--- src/rtl/wb_arbiter_pkg.sv ---
// Shared types and constants for the two-master Wishbone arbiter.
package wb_arbiter_pkg;

  // Width of the outstanding-request counter; holds up to 15 in flight.
  localparam int CNT_W = 4;

  typedef enum logic [1:0] {
    IDLE   = 2'd0,
    GRANT0 = 2'd1,
    GRANT1 = 2'd2
  } state_t;

endpackage

--- src/rtl/wb_arbiter2.sv ---
// Two-master, one-slave pipelined Wishbone arbiter with round-robin grant
// between bus cycles and a bounded number of requests in flight.
//
// state  | meaning
// -------+--------------------------------------------------------------
// IDLE   | no owner; slave idle, both masters stalled, guard for late acks
// GRANT0 | master 0 (instruction fetch) owns the slave
// GRANT1 | master 1 (data) owns the slave
module wb_arbiter2
  import wb_arbiter_pkg::*;
#(
  parameter int max_outstanding = 4
) (
  input  logic        clk,
  input  logic        rst,
  // master 0
  input  logic        m0_cyc,
  input  logic        m0_stb,
  input  logic        m0_we,
  input  logic [31:0] m0_adr,
  input  logic [3:0]  m0_sel,
  input  logic [31:0] m0_wdata,
  output logic [31:0] m0_rdata,
  output logic        m0_ack,
  output logic        m0_err,
  output logic        m0_stall,
  // master 1
  input  logic        m1_cyc,
  input  logic        m1_stb,
  input  logic        m1_we,
  input  logic [31:0] m1_adr,
  input  logic [3:0]  m1_sel,
  input  logic [31:0] m1_wdata,
  output logic [31:0] m1_rdata,
  output logic        m1_ack,
  output logic        m1_err,
  output logic        m1_stall,
  // shared slave
  output logic        s_cyc,
  output logic        s_stb,
  output logic        s_we,
  output logic [31:0] s_adr,
  output logic [3:0]  s_sel,
  output logic [31:0] s_wdata,
  input  logic [31:0] s_rdata,
  input  logic        s_ack,
  input  logic        s_err,
  input  logic        s_stall
);

  localparam logic [CNT_W-1:0] CNT_MAX = CNT_W'(max_outstanding);

  state_t           state, state_nxt;
  logic             last_grant, last_grant_nxt;
  logic [CNT_W-1:0] cnt;
  logic             granted, owner_cyc, full, abandon, accept, retire;

  assign granted   = (state == GRANT0) || (state == GRANT1);
  assign owner_cyc = (state == GRANT1) ? m1_cyc : m0_cyc;
  assign full      = (cnt == CNT_MAX);
  // Owner walked away with requests still in flight; their acks go nowhere.
  assign abandon   = granted && !owner_cyc && (cnt != '0);
  assign accept    = s_stb && !s_stall;
  assign retire    = s_ack || s_err;

  // Read data is shared; each master qualifies it with its own ack.
  assign m0_rdata = s_rdata;
  assign m1_rdata = s_rdata;

  // State register and round-robin history.
  always_ff @(posedge clk or posedge rst) begin
    if (rst) begin
      state      <= IDLE;
      last_grant <= 1'b1;
    end else begin
      state      <= state_nxt;
      last_grant <= last_grant_nxt;
    end
  end

  // Next state: grant only from IDLE, release as soon as the owner drops cyc.
  always_comb begin
    state_nxt      = state;
    last_grant_nxt = last_grant;
    case (state)
      IDLE: begin
        if (m0_cyc && (!m1_cyc || last_grant)) begin
          state_nxt      = GRANT0;
          last_grant_nxt = 1'b0;
        end else if (m1_cyc) begin
          state_nxt      = GRANT1;
          last_grant_nxt = 1'b1;
        end
      end
      GRANT0:  if (!m0_cyc) state_nxt = IDLE;
      GRANT1:  if (!m1_cyc) state_nxt = IDLE;
      default: state_nxt = IDLE;
    endcase
  end

  // Forward muxes: owner drives the slave, the other master is held off.
  always_comb begin
    s_cyc    = 1'b0;
    s_stb    = 1'b0;
    s_we     = 1'b0;
    s_adr    = '0;
    s_sel    = '0;
    s_wdata  = '0;
    m0_ack   = 1'b0;
    m0_err   = 1'b0;
    m0_stall = 1'b1;
    m1_ack   = 1'b0;
    m1_err   = 1'b0;
    m1_stall = 1'b1;
    case (state)
      GRANT0: begin
        s_cyc    = m0_cyc;
        s_stb    = m0_cyc && m0_stb && !full;
        s_we     = m0_we;
        s_adr    = m0_adr;
        s_sel    = m0_sel;
        s_wdata  = m0_wdata;
        m0_stall = s_stall || full;
        m0_ack   = s_ack && !abandon;
        m0_err   = s_err && !abandon;
      end
      GRANT1: begin
        s_cyc    = m1_cyc;
        s_stb    = m1_cyc && m1_stb && !full;
        s_we     = m1_we;
        s_adr    = m1_adr;
        s_sel    = m1_sel;
        s_wdata  = m1_wdata;
        m1_stall = s_stall || full;
        m1_ack   = s_ack && !abandon;
        m1_err   = s_err && !abandon;
      end
      default: ;
    endcase
  end

  // Outstanding-request counter; saturates at zero on a stray retire.
  always_ff @(posedge clk or posedge rst) begin
    if (rst) begin
      cnt <= '0;
    end else if (abandon) begin
      cnt <= '0;
    end else if (accept && !retire) begin
      cnt <= cnt + CNT_W'(1);
    end else if (retire && !accept && (cnt != '0)) begin
      cnt <= cnt - CNT_W'(1);
    end
  end

  // A retire while the owner has nothing outstanding is a slave protocol error.
  a_no_stray_retire : assert property (@(posedge clk) disable iff (rst)
    (granted && !abandon && retire) |-> (cnt != '0));

endmodule

--- config.mk ---
export PLATFORM = asap7
export DESIGN_NAME = wb_arbiter2
export DESIGN_NICKNAME = d
export VERILOG_FILES = /design/src/rtl/wb_arbiter_pkg.sv /design/src/rtl/wb_arbiter2.sv
export SDC_FILE = /design/constraint.sdc
export NUM_CORES = 1
export LEC_CHECK = 0
export BUFFER_PORTS_ARGS = -buffer_cell BUFx2_ASAP7_75t_R
export CAP_MARGIN = 40
export CELL_PAD_IN_SITES_DETAIL_PLACEMENT = 2
export CELL_PAD_IN_SITES_GLOBAL_PLACEMENT = 2
export CORE_ASPECT_RATIO = 0.7
export CORE_UTILIZATION = 12
export CORNER = TC
export CTS_BUF_LIST = BUFx8_ASAP7_75t_R
export CTS_CLUSTER_DIAMETER = 40
export CTS_CLUSTER_SIZE = 12
export DETAILED_ROUTE_END_ITERATION = 8
export PLACE_DENSITY_LB_ADDON = 0.1
export SETUP_SLACK_MARGIN = 20.0
export SYNTH_ARGS = -nofsm -noshare
export SYNTH_HDL_FRONTEND = slang
export SYNTH_SLANG_ARGS = --single-unit
--- constraint.sdc ---
# times in ps, capacitances in fF
create_clock -name clk -period 340 [get_ports clk]
set_input_delay 17 -clock clk [delete_from_list [all_inputs] [get_ports clk]]
set_output_delay 17 -clock clk [all_outputs]
set_load 5 [all_outputs]
==> impl_results.md <==
* Status: completed
* Power per cell area at 11300 mW/mm^2
* Fin crit period at 324 ps
* Max FO, Critical Path at 5
* Critical path capture point type: register
* FF-to-FF setup slack at 16 ps
* Most common library cells after synthesis: BUFx2 (78), AO22x1 (69), DFFASRHQNx1 (7), INVx1 (7)
* DR vias/cell at 6.11
* Cell with the most instances after synthesis: BUFx2
* Crit path kind: reg2reg
* CP Launch Point: state[0]$_DFFE_PP0P_
* Most used cell, CP: XNOR2x1
* Clock Latency Late Sink at 42 ps
* Slew headroom at 0.721
* Core Region at 196 um^2
* Antenna cells at 0
* Worst EP arrival at 348 ps
* Clock transition at path regs at 10 ps
* Via count at 2907
* Ys Warns at 1
* Maximum vdd drop at 0.00187 V
* Fillers at 1030
* Setup crit start kind: register
* Seq pwr share at 0.090
* Final ANT Viol Nets at 0
* Gp weighted congestion at 0.548
* Global-route wire length before repair at 1760 um
* Async SR Flop Fraction at 1.00
* PortBufs at 223
* Worst EP required at 365 ps
* Synthesized cell area at 24.0 um^2
* Nets at 571
* First-pass DRT Iterations at 4
* Standard-cell rows at 43
* Pint at 0.226 mW
* Psw at 0.223 mW
* Grt total ovfl at 0
* Unique masters post-synth at 32
* Die Area at 262 um^2
* Static Leakage at 32.2 nW
* Cells after Synth at 217
* Vert. Die Dim at 13.8 um
* Fmax at 3.09 GHz
* Synth top area share at 0.377
* Switching share of power at 0.497
* Fraction of power consumed by combinational cells at 0.819
* Area contributors post-synth: AO22x1 (38%), BUFx2 (24%), DFFASRHQNx1 (11%)
* Initial Utilization at 0.123
* Yosys reg bits at 7
* Clock Sinks at 7
* H-Tree Depth at 1
* Slowest stage cell, crit path: DFFASRHQNx1
* Post-Layout Cell Count at 476
* Worst min-delay path category: in2async
* Final Hold Viols at 0
* Max_cap viols at 0
* Sequence of cells on the critical path: BUFx6f -> XNOR2x1 -> AO31x2 -> AOI211x1 -> AND2x2 -> FAx1 -> OR3x1 -> INVx1 -> AO32x1 -> XNOR2x1 -> AND2x4
* Final instance area at 39.7 um^2
* Critical path's top delay family: simple AND/OR/NAND/NOR gates
* DRC viols at 0
* Final Setup Violations at 0
* Gr usage total at 0.0541
* Reg2reg path depth at 11
* Seq. cell area at 2.65 um^2
* Routed WL at 1220 um
* Syn_area_per_cell at 0.111 um^2
* Pin count of the biggest net entering global routing at 49
* CTS tree: built
* Layout area overhead at 65.2%
* Root Driver: BUFx8
* Share of cells above drive strength 1 at 0.674
* CTS Buffer Depth at 2
* Placed cell count at 469
* Buf/Inv on CP at 2
* Io pins at 320
* Final Max Slew Viols at 0
* Slew @ Worst Pin at 89.3 ps
* Vias in the first global route at 2942
* Period utilization at 0.952
* Skew final at 0.968 ps
* Cts bufs inserted at 3
* Worst Setup EP: cnt[2]$_DFFE_PP0P_
* HPWL after DPL at 1070 um
* RSZ-0062 raised after global routing: yes
* Multi-input logic area at 15.0 um^2
* Initial drt markers at 31
* Power, Total at 0.448 mW
* WP depth at 11
* Placed Area at 38.7 um^2
* Primary FF master, synth: DFFASRHQNx1
* Synth area leader: AO22x1
* Worst reg2reg endpoint: cnt[2]$_DFFE_PP0P_
* Seq/Total Area, Yosys at 0.110
* Final setup TNS at 0 ps
* Post-DR wirelength/cell at 2.56 um
* Max incr delay on CP at 58 ps
* Die width at 18.9 um
* Crit Reg-Reg Startpoint: state[0]$_DFFE_PP0P_
* Clock share of power at 0.091
cells in the final DEF, fill, tap and decap left out:
master | Yosys | final
AND2x2 | 6 | 5
AND2x4 | 2 | 3
AND3x1 | 6 | 6
AND3x2 | 1 | 1
AND4x1 | 2 | 2
AO211x2 | 1 | 1
AO21x1 | 4 | 4
AO22x1 | 69 | 68
AO22x2 | 1 | 2
AO31x2 | 1 | 1
AO32x1 | 1 | 1
AOI211x1 | 1 | 1
AOI21x1 | 1 | 1
AOI221x1 | 1 | 1
BUFx2 | 78 | 224
BUFx3 | 1 | 16
BUFx6f | 1 | 3
BUFx8 | 0 | 3
DFFASRHQNx1 | 7 | 7
FAx1 | 1 | 1
INVx1 | 7 | 8
INVx4 | 1 | 1
INVx6 | 1 | 1
NAND2x1 | 3 | 3
NOR2x1 | 4 | 4
OA211x2 | 1 | 1
OA21x2 | 1 | 1
OAI21x1 | 1 | 1
OR3x1 | 4 | 4
OR4x1 | 3 | 3
OR5x1 | 1 | 1
TIEHIx1 | 1 | 7
XNOR2x1 | 4 | 4
worst reg2reg max path, stage delays in order, from the launching register on:
cell and delay, ps:
DFFASRHQNx1 58, BUFx6f 25, XNOR2x1 22, AO31x2 25
AOI211x1 18, AND2x2 25, FAx1 20, OR3x1 33
INVx1 8, AO32x1 28, XNOR2x1 24, AND2x4 20
worst min path at each step:
stage                     slack (ps)            endpoint
after floorplan                   11  cnt[0]$_DFFE_PP0P_
after global placement            34        m0_rdata[21]
after detailed placement          34        m0_rdata[21]
after CTS                          8  cnt[3]$_DFFE_PP0P_
after global routing               9  cnt[3]$_DFFE_PP0P_
final                              7  cnt[3]$_DFFE_PP0P_
layout make-up:
type,instances,share of cell area
clock buffer,3,0.0132
clock inverter,1,0.00110
inverter,9,0.0129
multi-input combinational,120,0.377
sequential,7,0.0669
tap,86,0.0632
tie,7,0.00771
timing repair buffer,243,0.458
metrics by stage:
stage	hold WS [ps]	worst slack, ps	utilization
2_1_floorplan	11.2	-0.871	-
3_3_place_gp	34.1	2.39	0.198
3_5_place_dp	34.1	0.698	0.198
4_1_cts	7.96	15.5	0.203
5_1_grt	9.13	4.62	0.203
6_report	6.82	16.4	0.203
registers in the layout (all words and copies together), names as in the netlist:
signal / count
state: 2
cnt: 4
last_grant: 1
per-layer routing:
| metal | track usage | wire [um] | share of wire |
|---|---|---|---|
| M7 | 0 | 0 | 0 |
| M5 | 0.0308 | 134 | 0.11 |
| M4 | 0.0448 | 204 | 0.17 |
| M2 | 0.117 | 488 | 0.40 |
| M3 | 0.0760 | 374 | 0.31 |
| M6 | 0.00735 | 17 | 0.014 |
kinds of logic (layout without fill, tap and decap cells):
| kind of cell | after synthesis | count (layout) | share of synthesized area |
|---|---|---|---|
| buffers and inverters | 89 | 256 | 0.268 |
| AO/OA/AOI/OAI | 83 | 83 | 0.456 |
| AND/OR/NAND/NOR | 32 | 32 | 0.126 |
| flip-flops | 7 | 7 | 0.110 |
| XOR/XNOR | 4 | 4 | 0.0291 |
| adder cells (fa/ha/maj) | 1 | 1 | 0.00850 |
| other | 1 | 7 | 0.00182 |
power groups by stage:
stage	Clock [mW]	Combinational (mW)	Sequential [mW]
CTS	0.0415	0.373	0.0405
global placement	0	0.370	0.0419
detailed placement	0	0.368	0.0420
global route	0.0428	0.385	0.0410
floorplan	0	0.273	0.0470
finish	0.0409	0.367	0.0403
repair_timing:
action,in CTS,in global routing
endpoints found under the setup margin,56,2
setup buffers,2,0
hold buffers,1,0
gates resized for setup,1,1
pin swaps,1,0
hold endpoints to repair,7,0
Power figures use the tool's default switching activity.
